==> config.mk <==
export PLATFORM = ihp-sg13g2
export DESIGN_NAME = record_serializer
export DESIGN_NICKNAME = d
export VERILOG_FILES = /design/src/rtl/beagleg_pkg.sv /design/src/rtl/record_serializer.sv
export SDC_FILE = /design/constraint.sdc
export NUM_CORES = 1
export LEC_CHECK = 0
export BUFFER_PORTS_ARGS = -buffer_cell sg13g2_buf_2
export CAP_MARGIN = 40
export CORE_UTILIZATION = 30
export CTS_CLUSTER_DIAMETER = 60
export DETAILED_ROUTE_END_ITERATION = 8
export PLACE_DENSITY = 0.59
export SLEW_MARGIN = 20
export SYNTH_ARGS = -nofsm -noshare
export SYNTH_HDL_FRONTEND = slang
export SYNTH_SLANG_ARGS = --single-unit
==> constraint.sdc <==
create_clock -name clk -period 1.78 [get_ports clk]
set_input_delay 0.356 -clock clk [delete_from_list [all_inputs] [get_ports clk]]
set_output_delay 0.356 -clock clk [all_outputs]
set_load 0.05 [all_outputs]
==> src/rtl/beagleg_pkg.sv <==
// Shared constants and state type for the record serializer.
// The CSUM state exists only when RECORD_SERIALIZER_CHECKSUM_EN is defined.
package beagleg_pkg;

    localparam int DEFAULT_WORD_SIZE    = 8;
    localparam int DEFAULT_RECORD_WORDS = 16;

`ifdef RECORD_SERIALIZER_CHECKSUM_EN
    typedef enum logic [1:0] {
        IDLE  = 2'd0,
        SHIFT = 2'd1,
        CSUM  = 2'd2
    } ser_state_t;
`else
    typedef enum logic [0:0] {
        IDLE  = 1'b0,
        SHIFT = 1'b1
    } ser_state_t;
`endif

endpackage

==> src/rtl/record_serializer.sv <==
// Splits a wide record from an upstream FIFO into WORD_SIZE words with a valid/ready handshake.
// Optional trailing XOR checksum word: define RECORD_SERIALIZER_CHECKSUM_EN.
module record_serializer
    import beagleg_pkg::*;
#(
    parameter int WORD_SIZE    = DEFAULT_WORD_SIZE,
    parameter int RECORD_WORDS = DEFAULT_RECORD_WORDS
) (
    input  logic                              clk,
    input  logic                              rst_n,
    input  logic                              fifo_empty,
    output logic                              fifo_read_en,
    input  logic [WORD_SIZE*RECORD_WORDS-1:0] record_in,
    output logic [WORD_SIZE-1:0]              word_out,
    output logic                              word_valid,
    input  logic                              word_ready,
    output logic                              busy,
    output logic [15:0]                       record_count
);

    localparam int REC_W = WORD_SIZE * RECORD_WORDS;
    localparam int IDX_W = $clog2(RECORD_WORDS);
    localparam logic [IDX_W-1:0] LAST_IDX = IDX_W'(RECORD_WORDS - 1);

    ser_state_t           state_reg, state_next;
    logic [REC_W-1:0]     shift_reg, shift_next;
    logic [IDX_W-1:0]     index_reg, index_next;
    logic [15:0]          count_reg, count_next;
`ifdef RECORD_SERIALIZER_CHECKSUM_EN
    logic [WORD_SIZE-1:0] csum_reg, csum_next;
`endif

    logic handshake;
    logic final_word;
    logic load;

    always_ff @(posedge clk or negedge rst_n) begin
        if (!rst_n) begin
            state_reg <= IDLE;
            shift_reg <= '0;
            index_reg <= '0;
            count_reg <= '0;
`ifdef RECORD_SERIALIZER_CHECKSUM_EN
            csum_reg  <= '0;
`endif
        end else begin
            state_reg <= state_next;
            shift_reg <= shift_next;
            index_reg <= index_next;
            count_reg <= count_next;
`ifdef RECORD_SERIALIZER_CHECKSUM_EN
            csum_reg  <= csum_next;
`endif
        end
    end

    always_comb begin
        state_next = state_reg;
        shift_next = shift_reg;
        index_next = index_reg;
        count_next = count_reg;
`ifdef RECORD_SERIALIZER_CHECKSUM_EN
        csum_next  = csum_reg;
`endif

        word_valid = (state_reg != IDLE);
        busy       = word_valid;
        handshake  = word_valid && word_ready;
        word_out   = shift_reg[WORD_SIZE-1:0];
`ifdef RECORD_SERIALIZER_CHECKSUM_EN
        if (state_reg == CSUM) begin
            word_out = csum_reg;
        end
        final_word = (state_reg == CSUM);
`else
        final_word = (state_reg == SHIFT) && (index_reg == LAST_IDX);
`endif

        // A new record is taken either from idle or in the same cycle the last word leaves.
        load = !fifo_empty && ((state_reg == IDLE) || (handshake && final_word));

        if (handshake) begin
            if (state_reg == SHIFT) begin
                shift_next = shift_reg >> WORD_SIZE;
                index_next = index_reg + 1'b1;
`ifdef RECORD_SERIALIZER_CHECKSUM_EN
                csum_next  = csum_reg ^ shift_reg[WORD_SIZE-1:0];
                if (index_reg == LAST_IDX) begin
                    state_next = CSUM;
                end
`endif
            end
            if (final_word) begin
                state_next = IDLE;
                count_next = count_reg + 16'd1;
            end
        end

        if (load) begin
            state_next = SHIFT;
            shift_next = record_in;
            index_next = '0;
`ifdef RECORD_SERIALIZER_CHECKSUM_EN
            csum_next  = '0;
`endif
        end
    end

    // Gated by rst_n so no dequeue can leak out while reset is held.
    assign fifo_read_en = load && rst_n;
    assign record_count = count_reg;

endmodule

; ---- Word level (Yosys, flattened, before mapping)
; Index checks and enable logic that the tools add are counted.
[word_totals]
ff_bits = 149
inputBits = 132
output_inout_bits = 27
elab_cells = 30
[op_classes]
n_addsub = 2
n_eq_ne = 1
mux = 9
bitwise_logic = 1
n_reduce_logical = 13
[ops]
columns = op, n
row1 = $mux 128, 3
row2 = $add 16x1->16 const B, 1
row3 = $mux 4, 3
row4 = $reduce_and 2->1, 3
row5 = $reduce_bool 2->1, 3
row6 = $logic_and 1x1->1, 5
row7 = $add 4x1->4 const B, 1
row8 = $eq 4x4->1 const B, 1
row9 = $mux 1, 3
row10 = $logic_not 1->1, 1
row11 = $logic_or 1x1->1, 1
row12 = $not 1->1, 1

; ---- Logic depth before layout (Yosys ltp)
; Gate-level depths: netlist of the first run.
[depth]
word_depth = 7
ltp_mapped = 8
mapped_depth_nobuf = 4

; ---- Worst setup path after synthesis of the first run
; No wires, ideal clock.
[synth_path]
kind = register to output
startpoint = register state_reg (netlist: busy)
endpoint = output port fifo_read_en
t_arrival_ns = 1.395
required_ns = 1.424
setup_slack_ns = 0.029
stages_incl_launch_ff = 9
n_path_buf = 4
path_cell_list = dfrbpq_1 buf_8 and4_2 nand3_1 a21oi_2 buf_8 buf_16 buf_16 and2_1
[synth_between]
elab_chain_cells = 5
elab_cells_between_ends = 7
cone_classes = bitwise: 1 / reduce/logical: 6
[synth_lines]
columns = element, line_no
row1 = from (decl), record_serializer.sv:25  ; ser_state_t state_reg, state_next;
row2 = from (signal assigned), record_serializer.sv:47  ; state_reg <= state_next;
row3 = "$logic_and 1x1->1, on equally long branches", "record_serializer.sv:68, record_serializer.sv:76"
row4 = $logic_and 1x1->1, record_serializer.sv:80  ; load = !fifo_empty && ((state_reg == IDLE) || (handshake && final_word));
row5 = $logic_or 1x1->1 *, record_serializer.sv:80
row6 = $logic_and 1x1->1 *, record_serializer.sv:80
row7 = $logic_and 1x1->1 *, record_serializer.sv:110  ; assign fifo_read_en = load && rst_n;
row8 = to (decl), record_serializer.sv:12  ; output logic fifo_read_en,
; Every way passes the cells marked *; elsewhere a longest branch is shown, timed or not.

; ---- Worst setup path in the final report of the first run
[layout_path]
startpoint = register index_reg[0]
endpoint = output port fifo_read_en
[layout_between]
elab_chain_cells = 6
[layout_lines]
columns = element, line_no
row1 = from (decl), record_serializer.sv:27  ; logic [IDX_W-1:0] index_reg, index_next;
row2 = from (signal assigned), record_serializer.sv:49  ; index_reg <= index_next;
row3 = $eq 4x4->1, record_serializer.sv:76  ; final_word = (state_reg == SHIFT) && (index_reg == LAST_IDX);
row4 = $logic_and 1x1->1, record_serializer.sv:76
row5 = $logic_and 1x1->1, record_serializer.sv:80
row6 = $logic_or 1x1->1, record_serializer.sv:80
row7 = $logic_and 1x1->1, record_serializer.sv:80
row8 = $logic_and 1x1->1, record_serializer.sv:110
; Every way passes these cells.

==> flow_summary.yaml, run 1 <==
cells_and_area:
  multi_input_area_um2: 5190
  seq_area_um2: 7300
  area_growth_pct: 24.6
  largest_reg_flops: 128
  fin_nets: 887
  fin_cells: 764
  diodes: 0
  fill_cells: 2666
  drive_above_1_share_pct: 32.2
pwr:
  seq_power_share_pct: 51.8
  power.leakage_nw: 1820
  power_switching_mw: 2.42
  p_comb_share_pct: 17.5
  report.power.total_mw: 12.7
  swShare_pct: 19.1
  p_clk_share_pct: 30.7
  p_int_mw: 10.2
  ir_drop_uv: 12900
  p_per_area_nw_per_um2: 768
drt:
  drc_errors: 0
  antenna_left: 0
  wl_per_cell_um: 33.2
  drt_wl_total_mm: 25.4
  dr_wl_metal3_mm: 12.3
  vias: 4322
  wl_metal2_mm: 13.1
  dr.pass1.iters: 4
  drtIter0Drc: 95
  metal4_length_um: 0
  vias_per_cell: 5.66
grt:
  metal3_usage_pct: 10.0
  grt_overflow: 0
  grt_pass1_wl_mm: 38.4
  grt_pass1_vias: 5139
  grtUsagemetal4_pct: 0
  grt_busiest_layer: "Metal2"
  use_metal2_pct: 12.9
  grt_max_degree: 17
  antenna_found_initial: 0
  gr-usage-all-layers_pct: 5.66
run_status:
  status: "finished, violations left"
  violations: "max-fanout violations"
cts:
  cts_resized: 0
  tritoncts: "done"
  htree_levels: 5
  cts_max_path_buffers: 3
  hold_buffers: 0
  cts_root_buffer: "buf_8"
  clk_pin_slew_worst_paths_ns: 0.03
  cts_sinks: 149
  cts_buffers: 49
  clkLatencyLatePin_ns: 0.37
synth:
  synth_fp_nets: 635
  synth_compound_area_share_pct: 0.110
  synth_cells: 503
  ys_warn_count: 1
  yosysUniqueCellTypes: 20
  synth-simple-area-share_pct: 2.92
  ys.flop_type: "dfrbpq_1"
  syn_avg_cell_area_um2: 26.3
  synth_common_cells: "248 x mux2_1, 149 x dfrbpq_1, 23 x buf_1"
  synth-xor-area-share_pct: 2.19
  synth_most_common_cell: "mux2_1"
  synthMuxAreaShare_pct: 34.0
  yosysSeqAreaShare_pct: 55.1
  synth_comb_area_leader: "multiplexers"
  synth-seq-cells: 149
  synth_area_leaders: "dfrbpq_1 55%, mux2_1 34%, buf_16 2.7%"
  syn_area_um2: 13200
  synth_top_area_share_pct: 55.1
  synth_top_area_cell: "dfrbpq_1"
sta:
  finalCritPeriodShare_pct: 93.3
  slew_headroom_pct: 86.4
  fmax_mhz: 602
  slew_viol_final: 0
  drv_fanout: 1
  tightest_slew_ns: 0.342
  clock_skew_ns: 0.00790
  finalHoldViolCount: 0
  fin_setup_tns_ns: 0
  setup_viol: 0
  whs_ns: 0.129
  period_needed_ns: 1.66
  grt_setup_unrepaired: "no"
placement:
  dpl.hpwl_mm: 19.8
  io_buffers: 158
  gp_congestion: 0.545
  placedCellCount: 701
floorplanning:
  die_w_um: 245
  initial_utilization_pct: 30.4
  tap_cells: 0
  die_h_um: 245
  dieArea_um2: 60100
  num_rows: 55
  ios: 159
  design.core.area_um2: 43600
run:
  drv_cap: 0
min_path:
  holdCritPathClass: "in -> reg"
worst_setup_path:
  worst_setup_path_start_kind: "flop"
  path_class: "reg -> out"
  worstPathMaxFanout: 4
  cp.required_ns: 1.42
  arrival_ns: 1.31
  cp-end-kind: "output pin"
[power groups by stage]
| stage | clock network, mW | registers [mW] | logic [mW] |
|---|---|---|---|
| after floorplan | 0 | 6.46 | 1.79 |
| after global placement | 0 | 6.63 | 2.21 |
| after detailed placement | 0 | 6.64 | 2.22 |
| after CTS | 3.95 | 6.60 | 2.25 |
| after global routing | 4.13 | 6.67 | 2.41 |
| final | 3.88 | 6.56 | 2.22 |
[layout make-up]
| type | instances | share of cell area, % |
|---|---|---|
| Clock buffer | 49 | 9.12 |
| Clock inverter | 11 | 0.363 |
| Inverter | 4 | 0.132 |
| Multi-Input combinational cell | 310 | 31.5 |
| Sequential cell | 149 | 44.3 |
| Timing Repair Buffer | 241 | 14.7 |
[critical path, stage by stage, from the launching register on]
cell,delay [ns]
dfrbpq_1,0.22
and4_2,0.23
nand3_1,0.15
a21oi_2,0.10
and2_1,0.10
buf_2,0.14
[placed cells by master (no fill, tap or decap)]
cell type	synthesis	routed
inv_1	4	15
nand2_1	5	5
a21oi_2	1	1
buf_4	0	2
xor2_1	6	6
nand3_1	7	7
mux2_1	248	248
nor4_2	1	1
nand4_1	5	5
and2_1	10	10
buf_1	23	47
nor3_1	2	2
buf_16	8	18
or3_1	1	1
xnor2_1	14	14
buf_2	1	174
and4_2	1	1
buf_8	8	49
nor2_1	8	8
dfrbpq_1	149	149
and4_1	1	1
[final timing paths]
check                           slack, ns                    startpoint                           end  cells after the start
worst min register to register       0.28  record_count[15]$_DFFE_PN0P_  record_count[15]$_DFFE_PN0P_                      1
worst min-delay path                 0.13                    fifo_empty              busy$_DFFE_PN0P_                      2
max in group asynchronous            0.93                         rst_n    shift_reg[110]$_DFFE_PN0P_                      4
min in group asynchronous            0.27                         rst_n    shift_reg[127]$_DFFE_PN0P_                      1
worst max-delay path                 0.12      index_reg[0]$_DFFE_PN0P_                  fifo_read_en                      5
worst max register to register       0.18      index_reg[0]$_DFFE_PN0P_     shift_reg[19]$_DFFE_PN0P_                      9
[cells by family after synthesis]
family / after synthesis
compound gates: 1
flops: 149
mux: 248
simple gates: 41
buf+inv: 44
xor+xnor: 20
[layer usage]
layer / part of all wire [%] / vias to the layer above
Metal5: 0 / -
Metal4: 0 / 0
Metal2: 52 / 1874
Metal1: - / 2448
Metal3: 48 / 0
[metrics by stage]
stage,utilization [%],instance area (um^2),setup slack [ns]
3_5_place_dp,34.2,14900,-0.0915
4_1_cts,37.8,16500,0.0658
3_3_place_gp,34.2,14900,0.156
5_1_grt,37.8,16500,0.0142
6_report,37.8,16500,0.119
2_1_floorplan,-,13200,0.0286
[timing repair]
item / in CTS / in global routing
pin swaps: 1 / 1
setup buffers: 2 / 1
endpoints found under the setup margin: 1 / 1
(Power assumes the default switching activity.)
==> run 2: changes to the inputs <==
Settings changed: ABC_AREA from default to 1.
==> run 2 against run 1 <==
The flow still finishes with violations (max-fanout violations). Clock skew down 0.0037 ns. Largest cell class unchanged. Combinational power is essentially flat. Critical path depth increased by 3. Global-route usage up 1.2 points. Critical path type unchanged.
==> flow_summary.yaml, run 2 <==
worst_setup_path:
  cpPeakStageDelay_ns: 0.21
  worst_setup_path_start_kind: "flop"
  path_cells: "nand2_2, inv_2, nand3b_1, nand2_1, nand2_1, buf_4, nor2b_2, buf_8"
  path_buf_inv: 3
  cp_top_family: "simple AND/OR/NAND/NOR gates"
  crit_top_cell: "nand2_1"
  path_class: "reg -> out"
  cp.required_ns: 1.42
  arrival_ns: 1.28
  cp-end-kind: "output pin"
  worstPathMaxFanout: 8
  worst_path_max_delay_cell: "dfrbpq_2"
floorplanning:
  initial_utilization_pct: 30.5
  ios: 159
  dieArea_um2: 58600
  design.core.area_um2: 42100
  num_rows: 54
  die_w_um: 242
  die_h_um: 242
  tap_cells: 0
sta:
  drv_fanout: 1
  setup_viol: 0
  period_needed_ns: 1.64
  finalWorstSetupSlack_ns: 0.143
  finalCritPeriodShare_pct: 92.0
  tightest_slew_ns: 0.242
  slew_viol_final: 0
  finalHoldViolCount: 0
  clock_skew_ns: 0.00422
  slew_headroom_pct: 90.4
  fin_setup_tns_ns: 0
  fmax_mhz: 611
synth:
  synth_fp_nets: 933
  synth_cells: 801
  synth_top_area_share_pct: 56.8
  yosysSeqAreaShare_pct: 56.8
  synth_most_common_cell: "dfrbpq_1"
  ys.flop_type: "dfrbpq_1"
  synthMuxAreaShare_pct: 0
  syn_avg_cell_area_um2: 16.0
  synth-xor-area-share_pct: 0.791
  yosysUniqueCellTypes: 24
  synth_compound_area_share_pct: 19.6
  synth_top_area_cell: "dfrbpq_1"
  synth_common_cells: "149 x dfrbpq_1, 129 x a21oi_1, 126 x nor2_1"
  synth-simple-area-share_pct: 15.7
  ys_warn_count: 1
  synth-seq-cells: 149
  synth_comb_area_leader: "compound AO/OA/AOI/OAI gates"
  synth_area_leaders: "dfrbpq_1 57%, a21oi_1 9.1%, nor2_1 7.1%"
  syn_area_um2: 12900
pwr:
  power.leakage_nw: 1700
  p_per_area_nw_per_um2: 782
  ir_drop_uv: 8230
cells_and_area:
  fin_nets: 1198
  fill_cells: 2701
  fin_area_um2: 16300
  mostFrequentLayoutCell: "buf_2"
  drive_above_1_share_pct: 22.0
  largest_reg_flops: 128
  area_growth_pct: 26.5
  postLayoutCoreUtil_pct: 38.6
  diodes: 0
  seq_area_um2: 7300
  multi_input_area_um2: 4640
  most-common-layout-cells: "172 x buf_2, 148 x dfrbpq_1, 129 x a21oi_1"
run:
  drv_cap: 0
drt:
  drc_errors: 0
  antenna_left: 0
  wl_per_cell_um: 27.6
  vias: 6098
  drt_wl_total_mm: 29.6
  vias_per_cell: 5.67
  drtIter0Drc: 184
  dr.pass1.iters: 4
cts:
  htree_levels: 5
  tritoncts: "done"
  cts_root_buffer: "buf_8"
  cts_buffers: 49
  cts_sinks: 149
  cts_max_path_buffers: 3
  clk_pin_slew_worst_paths_ns: 0.02
  clkLatencyLatePin_ns: 0.37
  hold_buffers: 0
min_path:
  holdCritPathClass: "in -> reg"
grt:
  gr-usage-all-layers_pct: 6.82
  grt_overflow: 0
  antenna_found_initial: 0
  grt_max_degree: 17
  grt_pass1_vias: 6857
  grt_pass1_wl_mm: 45.8
placement:
  gp_congestion: 0.564
  dpl.hpwl_mm: 23.7
  io_buffers: 158
  placed_area_um2: 14700
  dp_slack_ns: 0.0773
run_status:
  violations: "max-fanout violations"
  status: "finished, violations left"
==> run 2: changes by cell type after synthesis, moves of 32 or more <==
cell / delta
a21oi_1: +129
a21o_1: +40
mux2_1: -248
o21ai_1: +92
nand3_1: +32
nand2_1: +44
inv_1: +56
nor2_1: +118
==> run 2: area by class of cell <==
type	count	area share, %
Clock buffer	49	9.25
Sequential cell	149	44.9
Multi-Input combinational cell	522	28.5
Timing Repair Buffer	280	14.8
Clock inverter	11	0.368
Inverter	64	2.19
==> run 2: cells by family after synthesis <==
| family | Yosys count |
|---|---|
| simple gates | 254 |
| flops | 149 |
| compound gates | 261 |
| buf+inv | 130 |
| xor+xnor | 7 |
==> run 2: repair_timing <==
| action | CTS | global route |
|---|---|---|
| setup buffers | 0 | 1 |
| resized for setup | 0 | 3 |
| setup endpoints to repair | 0 | 1 |
==> run 2: final timing paths <==
path / start / to / slack [ns] / cells past startpoint
max: busy$_DFFE_PN0P_ / fifo_read_en / 0.14 / 8
min: fifo_empty / busy$_DFFE_PN0P_ / 0.14 / 2
max reg2reg: busy$_DFFE_PN0P_ / shift_reg[69]$_DFFE_PN0P_ / 0.33 / 8
min reg2reg: record_count[5]$_DFFE_PN0P_ / record_count[5]$_DFFE_PN0P_ / 0.29 / 1
max in group asynchronous: rst_n / record_count[9]$_DFFE_PN0P_ / 0.94 / 4
min in group asynchronous: rst_n / shift_reg[104]$_DFFE_PN0P_ / 0.45 / 3
==> run 2: worst register-to-register path, stage by stage, from the launching register on <==
cell and delay (ns):
dfrbpq_2 0.20, nand2_2 0.04, buf_1 0.21, buf_1 0.24
buf_1 0.22, buf_1 0.19, nor2_1 0.06, a21oi_1 0.07
a21oi_1 0.08
==> run 2: through the flow <==
stage	instances	total power, mW	hold slack [ns]
after detailed placement	1014	8.90	0.290
after global routing	1075	13.3	0.115
after CTS	1074	12.8	0.108
after floorplan	801	8.13	0.279
after global placement	1014	8.86	0.286
final	1075	12.7	0.141
==> run 2: layer usage <==
layer	global-route usage [%]	vias to the layer above	routed length, um
Metal1	-	3311	-
Metal2	15.4	2751	15000
Metal3	12.1	36	14400
Metal4	0	0	174
Metal5	0	-	0
==> run 2: report_power, final <==
part	switching, mW	total, mW	internal, mW
Sequential	0.354	6.65	6.29
Combinational	1.29	2.21	0.921
Clock	1.17	3.86	2.68
Total	2.82	12.7	9.89
==> run 3: changes to the inputs <==
Settings changed: MAX_ROUTING_LAYER from default to Metal4.
==> run 3 against run 2 <==
Largest cell class unchanged. Critical path depth decreased by 1. Largest power group unchanged. The run still ends with max-fanout violations unresolved. Non-clock buffer count stayed put. Cell count stayed put. Critical path type unchanged.
==> flow_summary.yaml, run 3 (synthesized netlist as in run 2, its figures left out) <==
run_status:
  status: "finished, violations left"
  violations: "max-fanout violations"
floorplanning:
  ios: 159
  num_rows: 54
  die_w_um: 242
  design.core.area_um2: 42100
  die_h_um: 242
  initial_utilization_pct: 30.5
  dieArea_um2: 58600
  tap_cells: 0
placement:
  gp_congestion: 0.707
  dp_slack_ns: 0.0773
  io_buffers: 158
  dpl.hpwl_mm: 23.7
  placed_area_um2: 14700
run:
  drv_cap: 0
sta:
  grt_setup_unrepaired: "no"
  period_needed_ns: 1.60
  finalCritPeriodShare_pct: 90.1
  tightest_slew_ns: 0.235
  finalHoldViolCount: 0
  slew_headroom_pct: 90.6
  slew_viol_final: 0
  fin_setup_tns_ns: 0
  setup_viol: 0
  whs_ns: 0.137
  finalWorstSetupSlack_ns: 0.176
  clock_skew_ns: 0.00560
  drv_fanout: 1
  fmax_mhz: 623
cts:
  hold_buffers: 0
  cts_max_path_buffers: 3
  cts_root_buffer: "buf_8"
  clkLatencyLatePin_ns: 0.37
  cts_buffers: 49
  clk_pin_slew_worst_paths_ns: 0.03
  cts_sinks: 149
  htree_levels: 5
  tritoncts: "done"
worst_setup_path:
  startpoint: "index_reg[1]$_DFFE_PN0P_"
  worst_setup_path_start_kind: "flop"
  timing.rr.start: "busy$_DFFE_PN0P_"
  cp.required_ns: 1.42
  worstPathMaxFanout: 8
  cp-end-kind: "output pin"
  arrival_ns: 1.25
  path_class: "reg -> out"
  rrSetupSlack_ns: 0.35
cells_and_area:
  fin_area_um2: 16300
  diodes: 0
  largest_reg_flops: 128
  fin_nets: 1198
  drive_above_1_share_pct: 22.0
  mostFrequentLayoutCell: "buf_2"
  area_growth_pct: 26.5
  postLayoutCoreUtil_pct: 38.6
  most-common-layout-cells: "172 x buf_2, 148 x dfrbpq_1, 129 x a21oi_1"
grt:
  gr-usage-all-layers_pct: 9.43
  grt_pass1_wl_mm: 45.9
  grt_pass1_vias: 6902
  grt_overflow: 0
  grt_max_degree: 17
  antenna_found_initial: 0
drt:
  antenna_left: 0
  drc_errors: 0
  dr.pass1.iters: 4
  vias_per_cell: 5.68
  vias: 6101
  drtIter0Drc: 204
  wl_per_cell_um: 27.5
  drt_wl_total_mm: 29.6
pwr:
  power.leakage_nw: 1700
  ir_drop_uv: 8260
  p_per_area_nw_per_um2: 782
min_path:
  hp-start: "fifo_empty"
  holdCritPathClass: "in -> reg"
==> run 3: worst paths after layout <==
| check | to | depth (start not counted) |
|---|---|---|
| setup / recovery | fifo_read_en | 7 |
| hold / removal | busy$_DFFE_PN0P_ | 2 |
| setup reg to reg | shift_reg[69]$_DFFE_PN0P_ | 8 |
| hold reg to reg | record_count[5]$_DFFE_PN0P_ | 1 |
| max in group asynchronous | record_count[9]$_DFFE_PN0P_ | 4 |
| min in group asynchronous | shift_reg[104]$_DFFE_PN0P_ | 3 |
==> run 3: repair_timing <==
item | CTS | global route
resized for setup | 0 | 3
endpoints found under the hold margin | 0 | 0
setup endpoints to repair | 0 | 1
setup buffers | 0 | 1
==> run 3: worst max-delay path, cell delays in order (launching register included) <==
cell and delay, ns:
dfrbpq_1 0.19, nand3_1 0.09, nand3b_1 0.14, nand2_1 0.06, nand2_1 0.05, buf_4 0.10
nor2b_2 0.11, buf_8 0.12
==> run 3: area by class of cell <==
type	count	area, um^2
fillers	2701	25900
repair buffers	280	2400
clock inverters	11	59.9
multi-input cells	522	4640
inverters	64	356
clock buffers	49	1500
flip-flops and latches	149	7300
==> run 3: through the flow <==
step / instances / total power, mW
floorplan: 801 / 8.13
global placement: 1014 / 8.86
CTS: 1074 / 12.8
detailed placement: 1014 / 8.90
finish: 1075 / 12.7
global route: 1075 / 13.3
==> run 3: metal layers <==
metal   vias to the layer above  wire length (um)  global-route usage [%]
Metal2                     2733             14800                    15.5
Metal4                        0               344                       0
Metal3                       52             14500                    12.1
Metal1                     3316                 -                       -
Metal5                        -                 0                       -
==> run 3: where the power goes <==
part           internal [mW]  total, mW  switching (mW)
logic                  0.921       2.20            1.28
registers               6.29       6.64           0.352
clock network           2.68       3.86            1.18
